==> src/rtl/pc_stack_pkg.sv <==
// Shared HACK constants and the per-edge operation decode for the PC/return-stack.
// The decode is kept here so the priority order lives in one place.
package pc_stack_pkg;

  localparam int HACK_ADDR_W    = 15;
  localparam int PC_STACK_DEPTH = 8;

  typedef enum logic [2:0] {
    OP_HOLD     = 3'd0,
    OP_INC      = 3'd1,
    OP_LOAD     = 3'd2,
    OP_CALL     = 3'd3,
    OP_RET      = 3'd4,
    OP_CALL_OVF = 3'd5,
    OP_RET_UNF  = 3'd6
  } pc_op_t;

  // push&pop together is a plain jump; refused push/pop only raise a sticky flag.
  function automatic pc_op_t pc_decode(
    input logic push,
    input logic pop,
    input logic load,
    input logic inc,
    input logic full,
    input logic empty
  );
    pc_op_t op;
    op = OP_HOLD;
    if (push && pop) begin
      op = OP_LOAD;
    end else if (pop) begin
      op = empty ? OP_RET_UNF : OP_RET;
    end else if (push) begin
      op = full ? OP_CALL_OVF : OP_CALL;
    end else if (load) begin
      op = OP_LOAD;
    end else if (inc) begin
      op = OP_INC;
    end
    return op;
  endfunction

endpackage

==> src/rtl/pc_stack_lifo_mem.sv <==
// Return-address storage: DEPTH x WIDTH register array, synchronous write and
// combinational read. Contents are not reset; the depth pointer defines validity.
module lifo_mem #(
  parameter int WIDTH = 15,
  parameter int DEPTH = 8,
  localparam int IDX_W = $clog2(DEPTH)
) (
  input  logic             clk,
  input  logic             i_wr_en,
  input  logic [IDX_W-1:0] i_wr_idx,
  input  logic [WIDTH-1:0] i_wr_data,
  input  logic [IDX_W-1:0] i_rd_idx,
  output logic [WIDTH-1:0] o_rd_data
);

  logic [WIDTH-1:0] r_mem [DEPTH];

  always_ff @(posedge clk) begin
    if (i_wr_en) begin
      r_mem[i_wr_idx] <= i_wr_data;
    end
  end

  assign o_rd_data = r_mem[i_rd_idx];

endmodule

==> src/rtl/pc_stack.sv <==
// HACK program counter with a hardware return-address stack for call/return.
// Only the depth pointer tracks the LIFO; full/empty are decoded from it.
module pc_stack
  import pc_stack_pkg::*;
#(
  parameter int WIDTH = HACK_ADDR_W,
  parameter int DEPTH = PC_STACK_DEPTH,
  localparam int CNT_W = $clog2(DEPTH + 1),
  localparam int IDX_W = $clog2(DEPTH)
) (
  input  logic             clk,
  input  logic             rst_n,
  input  logic [WIDTH-1:0] in,
  input  logic             load,
  input  logic             inc,
  input  logic             push,
  input  logic             pop,
  output logic [WIDTH-1:0] out,
  output logic [CNT_W-1:0] depth,
  output logic             full,
  output logic             empty,
  output logic             overflow,
  output logic             underflow
);

  logic [WIDTH-1:0] r_pc;
  logic [CNT_W-1:0] r_depth;
  logic             r_overflow;
  logic             r_underflow;

  pc_op_t           w_op;
  logic             w_full;
  logic             w_empty;
  logic [WIDTH-1:0] w_pc_inc;
  logic [WIDTH-1:0] w_top;
  logic             w_wr_en;
  logic [IDX_W-1:0] w_wr_idx;
  logic [IDX_W-1:0] w_rd_idx;

  assign w_full   = (r_depth == CNT_W'(DEPTH));
  assign w_empty  = (r_depth == '0);
  assign w_pc_inc = r_pc + WIDTH'(1);
  assign w_op     = pc_decode(push, pop, load, inc, w_full, w_empty);

  // Write slot is the current depth; read slot is the entry just below it.
  assign w_wr_en  = rst_n && (w_op == OP_CALL);
  assign w_wr_idx = IDX_W'(r_depth);
  assign w_rd_idx = IDX_W'(r_depth - CNT_W'(1));

  lifo_mem #(
    .WIDTH (WIDTH),
    .DEPTH (DEPTH)
  ) u_lifo_mem (
    .clk       (clk),
    .i_wr_en   (w_wr_en),
    .i_wr_idx  (w_wr_idx),
    .i_wr_data (w_pc_inc),
    .i_rd_idx  (w_rd_idx),
    .o_rd_data (w_top)
  );

  always_ff @(posedge clk) begin
    if (!rst_n) begin
      r_pc        <= '0;
      r_depth     <= '0;
      r_overflow  <= 1'b0;
      r_underflow <= 1'b0;
    end else begin
      case (w_op)
        OP_INC: begin
          r_pc <= w_pc_inc;
        end
        OP_LOAD: begin
          r_pc <= in;
        end
        OP_CALL: begin
          r_pc    <= in;
          r_depth <= r_depth + CNT_W'(1);
        end
        OP_RET: begin
          r_pc    <= w_top;
          r_depth <= r_depth - CNT_W'(1);
        end
        OP_CALL_OVF: begin
          r_overflow <= 1'b1;
        end
        OP_RET_UNF: begin
          r_underflow <= 1'b1;
        end
        default: begin
        end
      endcase
    end
  end

  assign out       = r_pc;
  assign depth     = r_depth;
  assign full      = w_full;
  assign empty     = w_empty;
  assign overflow  = r_overflow;
  assign underflow = r_underflow;

endmodule

==> config.mk <==
export PLATFORM = ihp-sg13g2
export DESIGN_NAME = pc_stack
export DESIGN_NICKNAME = d
export VERILOG_FILES = /design/src/rtl/pc_stack_pkg.sv /design/src/rtl/pc_stack_lifo_mem.sv /design/src/rtl/pc_stack.sv
export SDC_FILE = /design/constraint.sdc
export NUM_CORES = 1
export LEC_CHECK = 0
export ABC_CLOCK_PERIOD_IN_PS = 1600
export BUFFER_PORTS_ARGS = -buffer_cell sg13g2_buf_2
export CAP_MARGIN = 0
export CORE_MARGIN = 20
export CORE_UTILIZATION = 33
export DETAILED_ROUTE_END_ITERATION = 8
export PLACE_DENSITY = 0.61
export RECOVER_POWER = 25
export SLEW_MARGIN = 0
export SYNTH_ARGS = -nofsm -noshare
export SYNTH_HDL_FRONTEND = slang
export SYNTH_HIERARCHICAL = 1
export SYNTH_SLANG_ARGS = --single-unit
==> constraint.sdc <==
create_clock -name clk -period 1.6 [get_ports clk]
set_clock_uncertainty 0.15 [all_clocks]
set_input_delay 0.16 -clock clk [delete_from_list [all_inputs] [get_ports clk]]
set_output_delay 0.16 -clock clk [all_outputs]
set_load 0.005 [all_outputs]
==> ihp-sg13g2_excerpts/config.mk <==
# Some lines of ihp-sg13g2/config.mk
# A value set with ?= is a default, which the design's own settings replace.
export DONT_USE_CELLS += \
sg13g2_lgcp_1 \
sg13g2_sighold \
sg13g2_slgcp_1 \
sg13g2_dfrbp_2
export MIN_ROUTING_LAYER    ?= Metal2
export MAX_ROUTING_LAYER    ?= Metal5
==> ihp-sg13g2_excerpts/tech.lef <==
# Some lines of ihp-sg13g2/lef/sg13g2_tech.lef
LAYER Metal2
  TYPE ROUTING ;
  DIRECTION VERTICAL ;
  PITCH 0.48 ;
  WIDTH 0.20 ;
END Metal2
LAYER Metal3
  TYPE ROUTING ;
  DIRECTION HORIZONTAL ;
  PITCH 0.42 ;
  WIDTH 0.20 ;
END Metal3
LAYER Metal4
  TYPE ROUTING ;
  DIRECTION VERTICAL ;
  PITCH 0.48 ;
  WIDTH 0.20 ;
END Metal4
LAYER Metal5
  TYPE ROUTING ;
  DIRECTION HORIZONTAL ;
  PITCH 0.42 ;
  WIDTH 0.20 ;
END Metal5
# Some lines of ihp-sg13g2/lef/sg13g2_stdcell.lef
SITE CoreSite
  CLASS CORE ;
  SIZE 0.48 BY 3.78 ;
END CoreSite
==> ihp-sg13g2_excerpts/setRC.tcl <==
# Some lines of ihp-sg13g2/setRC.tcl
# Resistance in kohm and capacitance in pF, per um of wire. Final timing uses extracted values instead.
set_layer_rc -layer Metal2 -resistance 2.53519E-03 -capacitance 1.69121E-04
set_layer_rc -layer Metal3 -resistance 1.54329E-03 -capacitance 1.82832E-04
set_layer_rc -layer Metal4 -resistance 6.31424E-04 -capacitance 1.66454E-04
set_layer_rc -layer Metal5 -resistance 6.84051E-04 -capacitance 8.57431E-05
set_wire_rc -signal -resistance 2.07259E-03 -capacitance 1.73072E-04
set_wire_rc -clock -resistance 2.48603E-03 -capacitance 1.44812E-04
==> ihp-sg13g2_excerpts/cells.lib <==
/* Excerpt of the cell library that the flow read, with its values unchanged. Cells: for some kinds
   of gate, the type with the most instances after synthesis (run 1). It also covers part of the
   worst setup path after layout (run 1). Delay tables are given for some arcs of that path, cut to
   the rows and columns near its slews and loads. Of an arc's conditions, only those that set its
   delay on the path are kept. Further tables are examples, with their first few index points only.
   Other cells, attributes and tables are omitted. */
/* ihp-sg13g2/lib/sg13g2_stdcell_typ_1p20V_25C.lib */
library (sg13g2_stdcell_typ_1p20V_25C) {
  delay_model : table_lookup;
  capacitive_load_unit (1,pf);
  leakage_power_unit : "1pW";
  time_unit : "1ns";
  voltage_unit : "1V";
  nom_temperature : 25;
  nom_voltage : 1.2;
  operating_conditions (sg13g2_stdcell_typ_1p20V_25C) {
    process : 1;
    temperature : 25;
    voltage : 1.2;
  }
  power_lut_template (POWER_7x7ds1) {
    variable_1 : input_transition_time;
    variable_2 : total_output_net_capacitance;
  }
  lu_table_template (TIMING_DELAY_7x7ds1) {
    variable_1 : input_net_transition;
    variable_2 : total_output_net_capacitance;
  }
  power_lut_template (passive_POWER_7x1ds1) {
    variable_1 : input_transition_time;
  }
  cell (sg13g2_buf_1) {
    area : 7.2576;
    cell_leakage_power : 110.317;
    pin (X) {
      direction : "output";
      function : "A";
      max_capacitance : 0.3;
    }
    pin (A) {
      direction : "input";
      capacitance : 0.00226339;
    }
  }
  cell (sg13g2_buf_16) {
    area : 45.36;
    pin (X) {
      direction : "output";
      function : "A";
      max_capacitance : 4.8;
      timing () {
        related_pin : "A";
        timing_sense : positive_unate;
        timing_type : combinational;
        cell_rise (TIMING_DELAY_7x7ds1) {
          index_1 ("0.0186, 0.0966");
          index_2 ("0.001, 0.3744");
          values ( \
            "0.0559696, 0.129942", \
            "0.09361, 0.168776" \
          );
        }
      }
    }
    pin (A) {
      direction : "input";
      capacitance : 0.0170499;
    }
  }
  cell (sg13g2_dfrbpq_1) {
    area : 48.9888;
    cell_leakage_power : 510.516;
    pin (Q) {
      direction : "output";
      function : "IQ";
      max_capacitance : 0.3;
    }
    pin (CLK) {
      direction : "input";
      capacitance : 0.00276968;
      internal_power () {
        rise_power (passive_POWER_7x1ds1) {
          index_1 ("0.0186, 0.0966");
          values ( \
            "0.0110468, 0.0106605" \
          );
        }
      }
    }
    pin (D) {
      direction : "input";
      capacitance : 0.00141962;
    }
    pin (RESET_B) {
      direction : "input";
      capacitance : 0.00508666;
    }
    ff (IQ,IQN) {
      clear : "RESET_B'";
      clocked_on : "CLK";
      next_state : "D";
    }
  }
  cell (sg13g2_dfrbpq_2) {
    area : 50.8032;
    pin (Q) {
      direction : "output";
      function : "IQ";
      max_capacitance : 0.6;
      timing () {
        related_pin : "CLK";
        timing_sense : non_unate;
        timing_type : rising_edge;
        cell_fall (TIMING_DELAY_7x7ds1) {
          index_1 ("0.0186, 0.0966, 0.174");
          index_2 ("0.001, 0.0468");
          values ( \
            "0.166796, 0.229169", \
            "0.204373, 0.266674", \
            "0.229688, 0.291984" \
          );
        }
      }
    }
    pin (CLK) {
      direction : "input";
      capacitance : 0.00277906;
    }
    pin (D) {
      direction : "input";
      capacitance : 0.00142328;
    }
    pin (RESET_B) {
      direction : "input";
      capacitance : 0.00513072;
    }
    ff (IQ,IQN) {
      clear : "RESET_B'";
      clocked_on : "CLK";
      next_state : "D";
    }
  }
  cell (sg13g2_mux2_1) {
    area : 18.144;
    cell_leakage_power : 246.339;
    pin (X) {
      direction : "output";
      function : "(!S*A0)+(S*A1)";
      max_capacitance : 0.3;
      internal_power () {
        related_pin : "S";
        rise_power (POWER_7x7ds1) {
          index_1 ("0.0186, 0.0966");
          index_2 ("0.001, 0.0234");
          values ( \
            "0.00907677, 0.00945737", \
            "0.00898543, 0.00934673" \
          );
        }
      }
    }
    pin (A0) {
      direction : "input";
      capacitance : 0.00278055;
    }
    pin (A1) {
      direction : "input";
      capacitance : 0.00288461;
    }
    pin (S) {
      direction : "input";
      capacitance : 0.00505031;
    }
  }
  cell (sg13g2_mux4_1) {
    area : 38.1024;
    pin (X) {
      direction : "output";
      function : "(A0*(!S0*!S1))+(A1*(S0*!S1))+(A2*(!S0*S1))+(A3*(S0*S1))";
      max_capacitance : 0.3;
      timing () {
        related_pin : "S0";
        timing_sense : negative_unate;
        timing_type : combinational;
        when : "(A2 * !A3 * S1)";
        cell_fall (TIMING_DELAY_7x7ds1) {
          index_1 ("0.0186, 0.0966");
          index_2 ("0.001, 0.0234, 0.039");
          values ( \
            "0.194835, 0.275779, 0.316005", \
            "0.234428, 0.315231, 0.355565" \
          );
        }
      }
    }
    pin (A0) {
      direction : "input";
      capacitance : 0.0027824;
    }
    pin (A1) {
      direction : "input";
      capacitance : 0.00275974;
    }
    pin (A2) {
      direction : "input";
      capacitance : 0.00278105;
    }
    pin (A3) {
      direction : "input";
      capacitance : 0.00284281;
    }
    pin (S0) {
      direction : "input";
      capacitance : 0.00824878;
    }
    pin (S1) {
      direction : "input";
      capacitance : 0.00501805;
    }
  }
  cell (sg13g2_nand2b_1) {
    area : 9.072;
    pin (Y) {
      direction : "output";
      function : "!(!A_N*B)";
      max_capacitance : 0.3;
      timing () {
        related_pin : "A_N";
        timing_sense : positive_unate;
        timing_type : combinational;
        cell_fall (TIMING_DELAY_7x7ds1) {
          index_1 ("0.0186, 0.0966");
          index_2 ("0.001, 0.0234, 0.039");
          values ( \
            "0.0626503, 0.158686, 0.222765", \
            "0.0948581, 0.191487, 0.25572" \
          );
        }
      }
    }
    pin (A_N) {
      direction : "input";
      capacitance : 0.00224218;
    }
    pin (B) {
      direction : "input";
      capacitance : 0.00302537;
    }
  }
  cell (sg13g2_nor2_2) {
    area : 10.8864;
    pin (Y) {
      direction : "output";
      function : "!(A+B)";
      max_capacitance : 0.3;
      timing () {
        related_pin : "A";
        timing_sense : negative_unate;
        timing_type : combinational;
        cell_rise (TIMING_DELAY_7x7ds1) {
          index_1 ("0.0186, 0.0966");
          index_2 ("0.001, 0.0234");
          values ( \
            "0.0393946, 0.106203", \
            "0.0627281, 0.136898" \
          );
        }
      }
    }
    pin (A) {
      direction : "input";
      capacitance : 0.00580332;
    }
    pin (B) {
      direction : "input";
      capacitance : 0.00560432;
    }
  }
}
## Word level (Yosys, flattened, before mapping)

Memories as Yosys holds them, arrays and structs flattened.
Cells that the tools add are included.

| storage, ports and cells | value |
|---|---|
| register bits | 21 |
| RAM bits | 120 |
| input bits | 21 |
| output and inout port bits | 23 |
| word-level logic and storage cells | 32 |
| memories | 1 |

| operators by class | value |
|---|---|
| add/sub/neg operators | 3 |
| equality and inequality tests | 7 |
| muxes and demuxes | 11 |
| reduce and logical (&&, ||, !) cells | 6 |

Memories:

| name | words | bits a word | read ports | clocked after memory_dff | write ports | RTL line | text |
|---|---|---|---|---|---|---|---|
| u_lifo_mem.r_mem | 8 | 15 | 1 | 0 | 1 | pc_stack_lifo_mem.sv:16 | `logic [WIDTH-1:0] r_mem [DEPTH];` |

Operators by type and width:

| cell | number |
|---|---|
| 15-bit case mux with 3 select lines | 1 |
| 15-bit by 1-bit adder with 15-bit output, second input constant | 1 |
| 3-bit two-way mux | 4 |
| 3-bit equality test, second input constant | 3 |
| 4-bit case mux with 2 select lines | 1 |
| 3-bit by 2-bit equality test with 1-bit output, second input constant | 2 |
| 4-bit by 1-bit adder with 4-bit output, second input constant | 1 |
| 4-bit equality test, second input constant | 1 |
| 4-bit zero test | 1 |
| 2-bit two-way mux | 2 |
| 4-bit by 1-bit subtractor with 4-bit output, second input constant | 1 |
| 3-bit by 1-bit equality test with 1-bit output, second input constant | 1 |
| 1-bit two-way mux | 3 |
| 3-bit nonzero test | 1 |
| 1-bit logical AND | 2 |
| 2-bit nonzero test | 1 |
| 2-bit OR reduction | 1 |

## Logic depth before layout (Yosys ltp)

Gate-level depths: netlist (run 1).

| logic depth | value |
|---|---|
| depth after elaboration | 9 |
| mapped depth | 11 |
| gate-level depth less buffers | 8 |

## Hierarchy

The synthesis (run 1) kept the hierarchy.

Modules (own cells, without submodules):

| module | instances | cells an instance | area each (um^2) | seq. area each (um^2) |
|---|---|---|---|---|
| lifo_mem | 1 | 335 | 10109.8 | 5878.7 |
| pc_stack | 1 | 215 | 2953.5 | 1028.8 |

## Worst setup path before layout (run 1)

Ideal clock, no wire load.

| timing path | value |
|---|---|
| kind | reg-to-reg |
| from | register r_depth[1] (netlist: depth[1]) |
| to | register r_pc[8] (netlist: out[8]) |
| setup time | 0.140 ns |
| arrival time | 1.377 ns |
| data required time | 1.310 ns |
| path slack | -0.067 ns |
| cell stages (with the launch flop) | 12 |
| buffers on the path | 3 |
| period minus slack after synthesis | 1.667 ns |
| cells stage by stage | dfrbpq_1 buf_4 nor2_1 xor2_1 buf_2 buf_8 mux4_1 mux2_1 inv_1 a221oi_1 nor4_1 nor4_1 |

| on the way | value |
|---|---|
| elaborated cells between the ends (all ways) | 16 |
| classes of those cells | add/sub: 1; eq/ne: 5; mux: 6; reduce/logical: 3; memory: 1 |

RTL lines:

| what | RTL line | text |
|---|---|---|
| start: declaration | pc_stack.sv:27 | `logic [CNT_W-1:0] r_depth;` |
| start signal: assignment | pc_stack.sv:78 | `r_depth <= r_depth + CNT_W'(1);` |
| start signal: assignment | pc_stack.sv:82 | `r_depth <= r_depth - CNT_W'(1);` |
| 4-bit by 1-bit subtractor with 4-bit output | n/a |  |
| net w_rd_idx[2] | pc_stack.sv:38 | `logic [IDX_W-1:0] w_rd_idx;` |
| memory read 8 x 15 bit | n/a |  |
| net w_top[8] | pc_stack.sv:35 | `logic [WIDTH-1:0] w_top;` |
| 15-bit case mux with 3 select lines | pc_stack.sv:69 | `case (w_op)` |
| end signal: assignment | pc_stack.sv:71 | `r_pc <= w_pc_inc;` |
| end signal: assignment | pc_stack.sv:74 | `r_pc <= in;` |
| end signal: assignment | pc_stack.sv:77 | `r_pc <= in;` |
| end: declaration | pc_stack.sv:26 | `logic [WIDTH-1:0] r_pc;` |

The timed path passes the listed nets, and every way through them passes these cells.
A chain may end at the register's enable or synchronous reset.

## Final worst setup path (run 1)

| timing path | value |
|---|---|
| from | register r_depth[0] (netlist: depth[0]) |
| to | register r_pc[0] (netlist: out[0]) |

The elaborated chain is that of the path after synthesis.

## Use of the excerpt's cells after synthesis (run 1)

Instances and area:

| library cell | number | area of all instances (um^2) |
|---|---|---|
| dfrbpq_1 | 141 | 6907.4 |
| mux2_1 | 128 | 2322.4 |
| mux4_1 | 30 | 1143.1 |
| buf_1 | 28 | 203.2 |
| nor2_2 | 6 | 65.3 |
| nand2b_1 | 4 | 36.3 |
| buf_16 | 1 | 45.4 |
| other types (29) | 212 | 2340.2 |
| all cells | 550 | 13063.3 |

## Cell delays on the worst setup path of the routed design (run 1)

Loads are pin plus wire capacitance. Wire resistance can move a delay away from a plain table lookup.

| launch | value |
|---|---|
| kind | reg-to-reg |
| clock arrival at the launching flip-flop | 0.3692 ns |

Arc by arc:

| library cell | pins | edge in and out | input wire delay (ns) | input transition (ns) | output load (pF) | arc delay (ns) | arrival at the output (ns) |
|---|---|---|---|---|---|---|---|
| dfrbpq_2 | CLK to Q | rise to fall | 0.0000 | 0.0242 | 0.0160 | 0.1899 | 0.5592 |
| nor2_2 | A to Y | fall to rise | 0.0001 | 0.0374 | 0.0111 | 0.0758 | 0.6351 |
| xor2_1 | B to X | rise to rise | 0.0001 | 0.0626 | 0.0141 | 0.1685 | 0.8037 |
| buf_2 | A to X | rise to rise | 0.0002 | 0.1411 | 0.0248 | 0.1448 | 0.9488 |
| buf_16 | A to X | rise to rise | 0.0001 | 0.0631 | 0.1150 | 0.0988 | 1.0478 |
| buf_16 | A to X | rise to rise | 0.0012 | 0.0425 | 0.0234 | 0.0719 | 1.1209 |
| mux4_1 | S0 to X | rise to fall | 0.0003 | 0.0208 | 0.0094 | 0.2262 | 1.3474 |
| mux2_1 | A1 to X | fall to fall | 0.0002 | 0.0563 | 0.0034 | 0.1204 | 1.4679 |
| nand2b_1 | A_N to Y | fall to fall | 0.0000 | 0.0366 | 0.0035 | 0.0808 | 1.5487 |
| a221oi_1 | B2 to Y | fall to rise | 0.0000 | 0.0421 | 0.0036 | 0.1397 | 1.6884 |
| nor3_1 | C to Y | rise to fall | 0.0000 | 0.1150 | 0.0046 | 0.0629 | 1.7514 |

| end of the path | value |
|---|---|
| arrival time | 1.7514 ns |
| data required time | 1.6917 ns |
| path slack | -0.0597 ns |

==> results of run 1 <==
[registers in the layout (all words and copies together) (netlist names)]
name,flops
out,15
depth,4
u_lifo_mem/r_mem,120
underflow,1
overflow,1
[worst min path at each step]
stage,cells after the start,endpoint
after detailed placement,2,underflow
after floorplan,2,out[11]
after global routing,6,depth[1]
after CTS,6,depth[1]
final,6,depth[1]
after global placement,2,underflow
[routing by layer]
metal,track usage,vias up,part of all wire
Metal3,0.101,47,0.45
Metal2,0.150,2311,0.53
Metal4,0.00166,0,0.020
Metal1,-,2662,-
Metal5,0,-,0
[kinds of logic (layout without fill, tap and decap cells)]
family          after synthesis  after routing  share of synthesized area
flops                       141            141                      0.529
simple gates                 96             96                     0.0682
other cells                   2            141                    0.00111
xor+xnor                     20             20                     0.0222
compound gates               59             59                     0.0496
buf+inv                      67            260                     0.0542
mux                         165            165                      0.276
[worst max-delay path: stages, from the launching register on]
cell      delay (ns)
dfrbpq_2        0.19
nor2_2          0.08
xor2_1          0.17
buf_2           0.14
buf_16          0.10
buf_16          0.07
mux4_1          0.23
mux2_1          0.12
nand2b_1        0.08
a221oi_1        0.14
nor3_1          0.06
[what timing repair did]
item	in CTS	in global routing
endpoints found under the hold margin	16	0
gates cloned	0	0
setup endpoints to repair	32	135
pin swaps	10	19
resized for setup	7	16
setup buffers	16	5
hold buffers	18	0
[power groups by stage]
stage | combinational [uW] | clock [uW] | sequential, uW
finish | 1890 | 4290 | 5540
global route | 2020 | 4500 | 5570
CTS | 1870 | 4320 | 5540
detailed placement | 1740 | 0 | 5580
global placement | 1740 | 0 | 5570
floorplan | 1340 | 0 | 5540
[metrics by stage]
step	hold WS, ns	utilization
2_1_floorplan	0.0999	-
3_3_place_gp	0.130	0.393
3_5_place_dp	0.132	0.393
4_1_cts	0.0456	0.447
5_1_grt	0.0929	0.448
6_report	0.0593	0.448
[synth_stat cells, drive strengths merged]
library cell	n	area (um2)
xor2	9	131
or4	1	14.5
nand3	5	45.4
nor2	31	247
nor3	8	79.8
tiehi	2	14.5
and4	1	14.5
nor2b	4	36.3
xnor2	11	160
inv	18	99.8
mux2	135	2460
a22oi	10	108
nor4	8	87.1
or2	3	27.2
and2	5	45.4
o21ai	18	163
buf	49	608
a21o	2	25.4
nand2b	8	94.3
a221oi	16	232
nand2	14	105
dfrbpq	141	6910
mux4	30	1140
nand4	4	43.5
a21oi	13	118
and3	4	50.8
[layout make-up]
type                       count  area, um2  area share
clock inverter                13       70.8     0.00412
timing repair buffer         179       2090       0.122
sequential                   141       6910       0.403
multi-input combinational    340       5450       0.318
inverter                      18        105     0.00613
clock buffer                  50       1510      0.0880
tie                          141       1020      0.0596
==> key figures, run 1 <==
Drt
  • Vias/cell: 5.69
  • Drt wl/cell: 29.6 um
  • Metal4 WL: 526 um
  • Remaining antenna violation count: 0
  • First DRT Iteration DRCs: 211
  • Pre-Repair DR Iteration Count: 4
  • WL Metal2: 13800 um
  • Via count: 5020
  • Total Wirelength: 26100 um
  • DRC Markers: 0
  • WL Metal3: 11800 um

Power
  • PwrDens: 682 nW/um2
  • Clk pwr share: 0.366
  • Net Sw Power: 2120 uW
  • Cell Int Power: 9590 uW
  • Pwr Total: 11700 uW
  • Sw Ratio: 0.181
  • Static leakage: 1.45 uW
  • Peak supply drop: 9.21 mV
  • Flop pwr share: 0.473
  • Logic pwr share: 0.161

Floorplan
  • Initial core utilization: 0.341
  • Placeable Area: 38300 um2
  • Die Span Y: 239 um
  • N_taps: 0
  • Die footprint: 57100 um2
  • Row count: 51
  • IO Pins: 44
  • Chip width: 239 um

Global routing
  • First-pass GRT wire length: 40000 um
  • Largest net degree at the start of global routing: 17
  • Total GRT Usage: 0.0617
  • Antenna violations before repair: 0
  • Vias in the first global route: 5569
  • Grt total ovfl: 0

Worst hold path
  • Min-delay src: pop
  • HP Class: in -> reg

Status
  • Failing checks: fanout limit, setup timing
  • Status: finished, violations left

Synth
  • Synthesized cell area: 13100 um2
  • YS warnings: 4
  • Post-synth cell types: 36
  • Seq cells post-synth: 141
  • Post-Syn Area per Cell: 23.8 um2
  • Cells after Synth: 550
  • Sequential area share after synthesis: 0.529

Critical path
  • Critical path launch point type: register
  • Worst setup EP type: register
  • R2r worst-path depth: 10
  • Worst path required time: 1.69 ns
  • Critical Path AT: 1.75 ns
  • Worst setup startpoint: depth[0]
  • Critical path destination: out[0]
  • R2r startpoint: depth[0]
  • Critical path fanouts, max: 8
  • Worst r2r dst: out[0]
  • CP Class: reg -> reg
  • Flop2flop setup slack: -0.06 ns

Clocking
  • Worst skew pair latency: 0.37 ns
  • Cts bufs inserted: 49
  • Clk buf depth: 3
  • Htree depth: 5
  • CTS root buf: buf_8
  • Clock slew at reported path FFs: 0.03 ns
  • CTS Sinks: 141
  • TritonCTS clock tree: done

Placement
  • Port Buffer Count: 43
  • Place WS: -0.0561 ns
  • Inst Count DP: 784
  • Placed inst area: 15100 um2
  • GPL Wtd Cong: 0.475
  • Final HPWL DP: 19400 um

Run
  • Max-Cap Viols: 0

Layout
  • Commonest non-fill, non-tap cells in the layout: tiehi, dfrbpq_1, mux2_1, buf_1
  • Layout area overhead: 31.4%
  • Share of layout cells above drive strength 1: 0.184
  • Layout fillers: 2195
  • Most common cell after layout, fill and taps aside: tiehi
  • Non-Filler Instances: 882
  • Antenna fix cells: 0
  • Layout net count: 891
  • Design area: 17200 um2

STA
  • Fmax: 0.603 GHz
  • Fin worst setup slack: -0.0597 ns
  • Setup TNS: -0.406 ns
  • Final Max Slew Viols: 0
  • Max-fanout violation count: 1
  • Fin crit share: 1.04
  • Relative slew margins: 0.851
  • RSZ-0062 raised after global routing: yes
  • Final Hold Viols: 0
  • Endpoints failing setup: 13
  • Tightest Pin Transition: 0.374 ns
  • Minimum clock period: 1.66 ns
Note: power is estimated with default switching activity, not from simulation.
==> inputs of run 2 (changes only) <==
--- a/config.mk
+++ b/config.mk
@@ -16,5 +16,4 @@
 export SLEW_MARGIN = 0
 export SYNTH_ARGS = -nofsm -noshare
 export SYNTH_HDL_FRONTEND = slang
-export SYNTH_HIERARCHICAL = 1
 export SYNTH_SLANG_ARGS = --single-unit
==> run 2 against run 1 <==
The run ends with fanout limit unresolved. Die area is 2.6% lower. Area after synthesis is 3.1% lower. Combinational power is 58% lower. Non-clock buffer count is 2 higher. Highest routed layer unchanged.
==> key figures, run 2 <==
Global routing
  • Total GRT Usage: 0.0626 (+0.000946)
  • Vias in the first global route: 6076 (+9.1%)
  • Antenna violations before repair: 0 (unchanged)
  • Largest net degree at the start of global routing: 17 (unchanged)
  • Grt total ovfl: 0 (unchanged)
  • First-pass GRT wire length: 40300 um (+0.87%)

Floorplan
  • N_taps: 0 (unchanged)
  • Placeable Area: 37700 um2 (-1.7%)
  • Row count: 51 (unchanged)
  • Initial core utilization: 0.336 (-0.00478)
  • Die footprint: 55600 um2 (-2.6%)
  • Chip width: 236 um (-1.3%)
  • Die Span Y: 236 um (-1.3%)
  • IO Pins: 44 (unchanged)

Placement
  • Inst Count DP: 939 (+20%)
  • Port Buffer Count: 43 (unchanged)
  • Placed inst area: 14600 um2 (-3.0%)
  • Final HPWL DP: 19300 um (-0.77%)
  • GPL Wtd Cong: 0.454 (-4.4%)

Clocking
  • CTS Sinks: 141 (unchanged)
  • Worst skew pair latency: 0.37 ns (about the same)
  • TritonCTS clock tree: done
  • Clk buf depth: 3 (unchanged)
  • CTS root buf: buf_8
  • Cts bufs inserted: 49 (unchanged)
  • Clock slew at reported path FFs: 0.03 ns (about the same)
  • Htree depth: 5 (unchanged)

Power
  • Peak supply drop: 10.2 mV (+11%)
  • PwrDens: 627 nW/um2 (-8.1%)
  • Static leakage: 1.42 uW (-2.0%)

Layout
  • Register with the most flip-flops: u_lifo_mem.r_mem
  • Most common cell after layout, fill and taps aside: tiehi
  • Antenna fix cells: 0 (unchanged)
  • Non-Filler Instances: 1029 (+17%)
  • Share of layout cells above drive strength 1: 0.150 (-0.0340)
  • Layout area overhead: 31.9%
  • Max reg flops: 120 (unchanged)
  • Layout net count: 1039 (+17%)
  • Commonest non-fill, non-tap cells in the layout: tiehi, dfrbpq_1, nor2_1, a21oi_1, buf_2
  • Post-layout util: 0.444 (-0.00458)
  • Design area: 16700 um2 (-2.7%)

STA
  • Fmax: 0.651 GHz (+8.0%)
  • Setup TNS: 0 ns (+0.406 ns)
  • Endpoints failing setup: 0 (-13)
  • Relative slew margins: 0.884 (+0.0336)
  • Final Max Slew Viols: 0 (unchanged)
  • RSZ-0062 raised after global routing: yes
  • Max-fanout violation count: 1 (unchanged)
  • Tightest Pin Transition: 0.290 ns (-0.0842 ns)
  • Minimum clock period: 1.54 ns (-0.123 ns)
  • Final Hold Viols: 0 (unchanged)
  • Fin crit share: 0.961 (-0.0768)

Drt
  • DRC Markers: 0 (unchanged)
  • Vias/cell: 5.67 (-0.35%)
  • Via count: 5836 (+16%)
  • Drt wl/cell: 25.0 um (-15%)
  • Remaining antenna violation count: 0 (unchanged)
  • Pre-Repair DR Iteration Count: 5 (+1)
  • First DRT Iteration DRCs: 305 (+45%)
  • Total Wirelength: 25800 um (-1.2%)

Synth
  • Share of the synthesized area in the top cell type: 0.546 (+0.0168)
  • Most numerous cell in the Yosys netlist: dfrbpq_1
  • Most frequent cells after synthesis: dfrbpq_1, nor2_1, a21oi_1
  • Seq cells post-synth: 141 (unchanged)
  • Post-synth top area cell: dfrbpq_1
  • Post-Syn Area per Cell: 18.0 um2 (-24%)
  • Sequential area share after synthesis: 0.546 (+0.0168)
  • YS warnings: 1 (-3)
  • Post-synth cell types: 30 (-17%)
  • Most area-consuming cells after synthesis: dfrbpq_1, a21oi_1, nor2_1
  • Cells after Synth: 705 (+28%)
  • Synthesized cell area: 12700 um2 (-3.1%)
  • Ys flop type: dfrbpq_1

Critical path
  • R2r startpoint: depth[0]
  • Critical path launch point type: register
  • CP Class: reg -> out
  • Critical path fanouts, max: 8 (unchanged)
  • Worst r2r dst: out[1]
  • Worst setup EP type: primary output
  • Flop2flop setup slack: 0.08 ns (+0.14 ns)
  • Critical Path AT: 1.23 ns (-0.52 ns)
  • Worst path required time: 1.29 ns (-0.40 ns)
  • R2r worst-path depth: 9 (-1)

Status
  • Status: finished, violations left
  • Failing checks: fanout limit

Worst hold path
  • HP Class: in -> reg
  • Worst hold path endpoint: out[0]
  • Min-delay src: inc
  • WHS Path Cells: 5 (-1)

Run
  • Max-Cap Viols: 0 (unchanged)
## run 2: cell count changes after synthesis, moves of 9 or more
cell	before	now
mux4_1	30	16
buf_2	4	24
buf_8	10	1
a21oi_1	13	132
mux2_1	128	29
o21ai_1	18	33
and2_1	5	14
nand2b_1	4	13
nor2_1	25	135
## run 2: power by group
group          internal, uW  switching, uW
registers              5260            135
clock network          2980           1300
logic                   390            411
total                  8630           1840
## run 2: timing repair
item | 4_1_cts | 5_1_grt
pin swaps | 0 | 7
hold buffers | 18 | 0
setup buffers | 0 | 10
hold endpoints to repair | 15 | 0
endpoints found under the setup margin | 3 | 70
gates resized for setup | 3 | 20
## run 2: per-stage QoR
stage / hold WS, ns / power [uW] / setup slack, ns
finish: 0.0601 / 10500 / 0.0632
global placement: 0.123 / 6150 / -0.0341
floorplan: 0.119 / 5900 / 0.0488
detailed placement: 0.126 / 6170 / -0.0255
global route: 0.0410 / 10800 / -0.0339
CTS: 0.0246 / 10500 / -0.0423
## run 2: critical path, stage by stage (launching register included)
cell	delay, ns
dfrbpq_2	0.21
buf_8	0.11
buf_16	0.09
buf_2	0.08
nand2b_2	0.12
nor3_2	0.13
buf_2	0.11
## run 2: cell families (layout without fill, tap and decap cells)
| kind of cell | after synthesis | in the layout | synth area share |
|---|---|---|---|
| mux | 45 | 45 | 0.0897 |
| xor+xnor | 15 | 15 | 0.0172 |
| buf+inv | 77 | 261 | 0.0469 |
| compound gates | 207 | 207 | 0.161 |
| flops | 141 | 141 | 0.546 |
| simple gates | 219 | 219 | 0.139 |
| other cells | 1 | 141 | 0.000573 |
## run 2: worst max path at each step
| stage | start | end |
|---|---|---|
| 3_5_place_dp | depth[1] | out[1] |
| 2_1_floorplan | out[0] | out[14] |
| 3_3_place_gp | depth[1] | out[1] |
| 6_report | depth[0] | full |
| 4_1_cts | depth[0] | full |
| 5_1_grt | depth[0] | full |
## run 2: per-layer routing
| metal | up-vias | track usage | wire length [um] |
|---|---|---|---|
| Metal1 | 3102 | - | - |
| Metal2 | 2639 | 0.149 | 13200 |
| Metal3 | 95 | 0.105 | 11800 |
| Metal4 | 0 | 0.00111 | 783 |
| Metal5 | - | 0 | 0 |
## run 2: final cells by class
cell class              instances  area [um2]
inverters                      18        98.0
clock inverters                13        70.8
clock buffers                  49        1500
multi-input cells             486        5180
fillers                      2215       21000
flip-flops and latches        141        6910
tie cells                     141        1020
repair buffers                181        1920
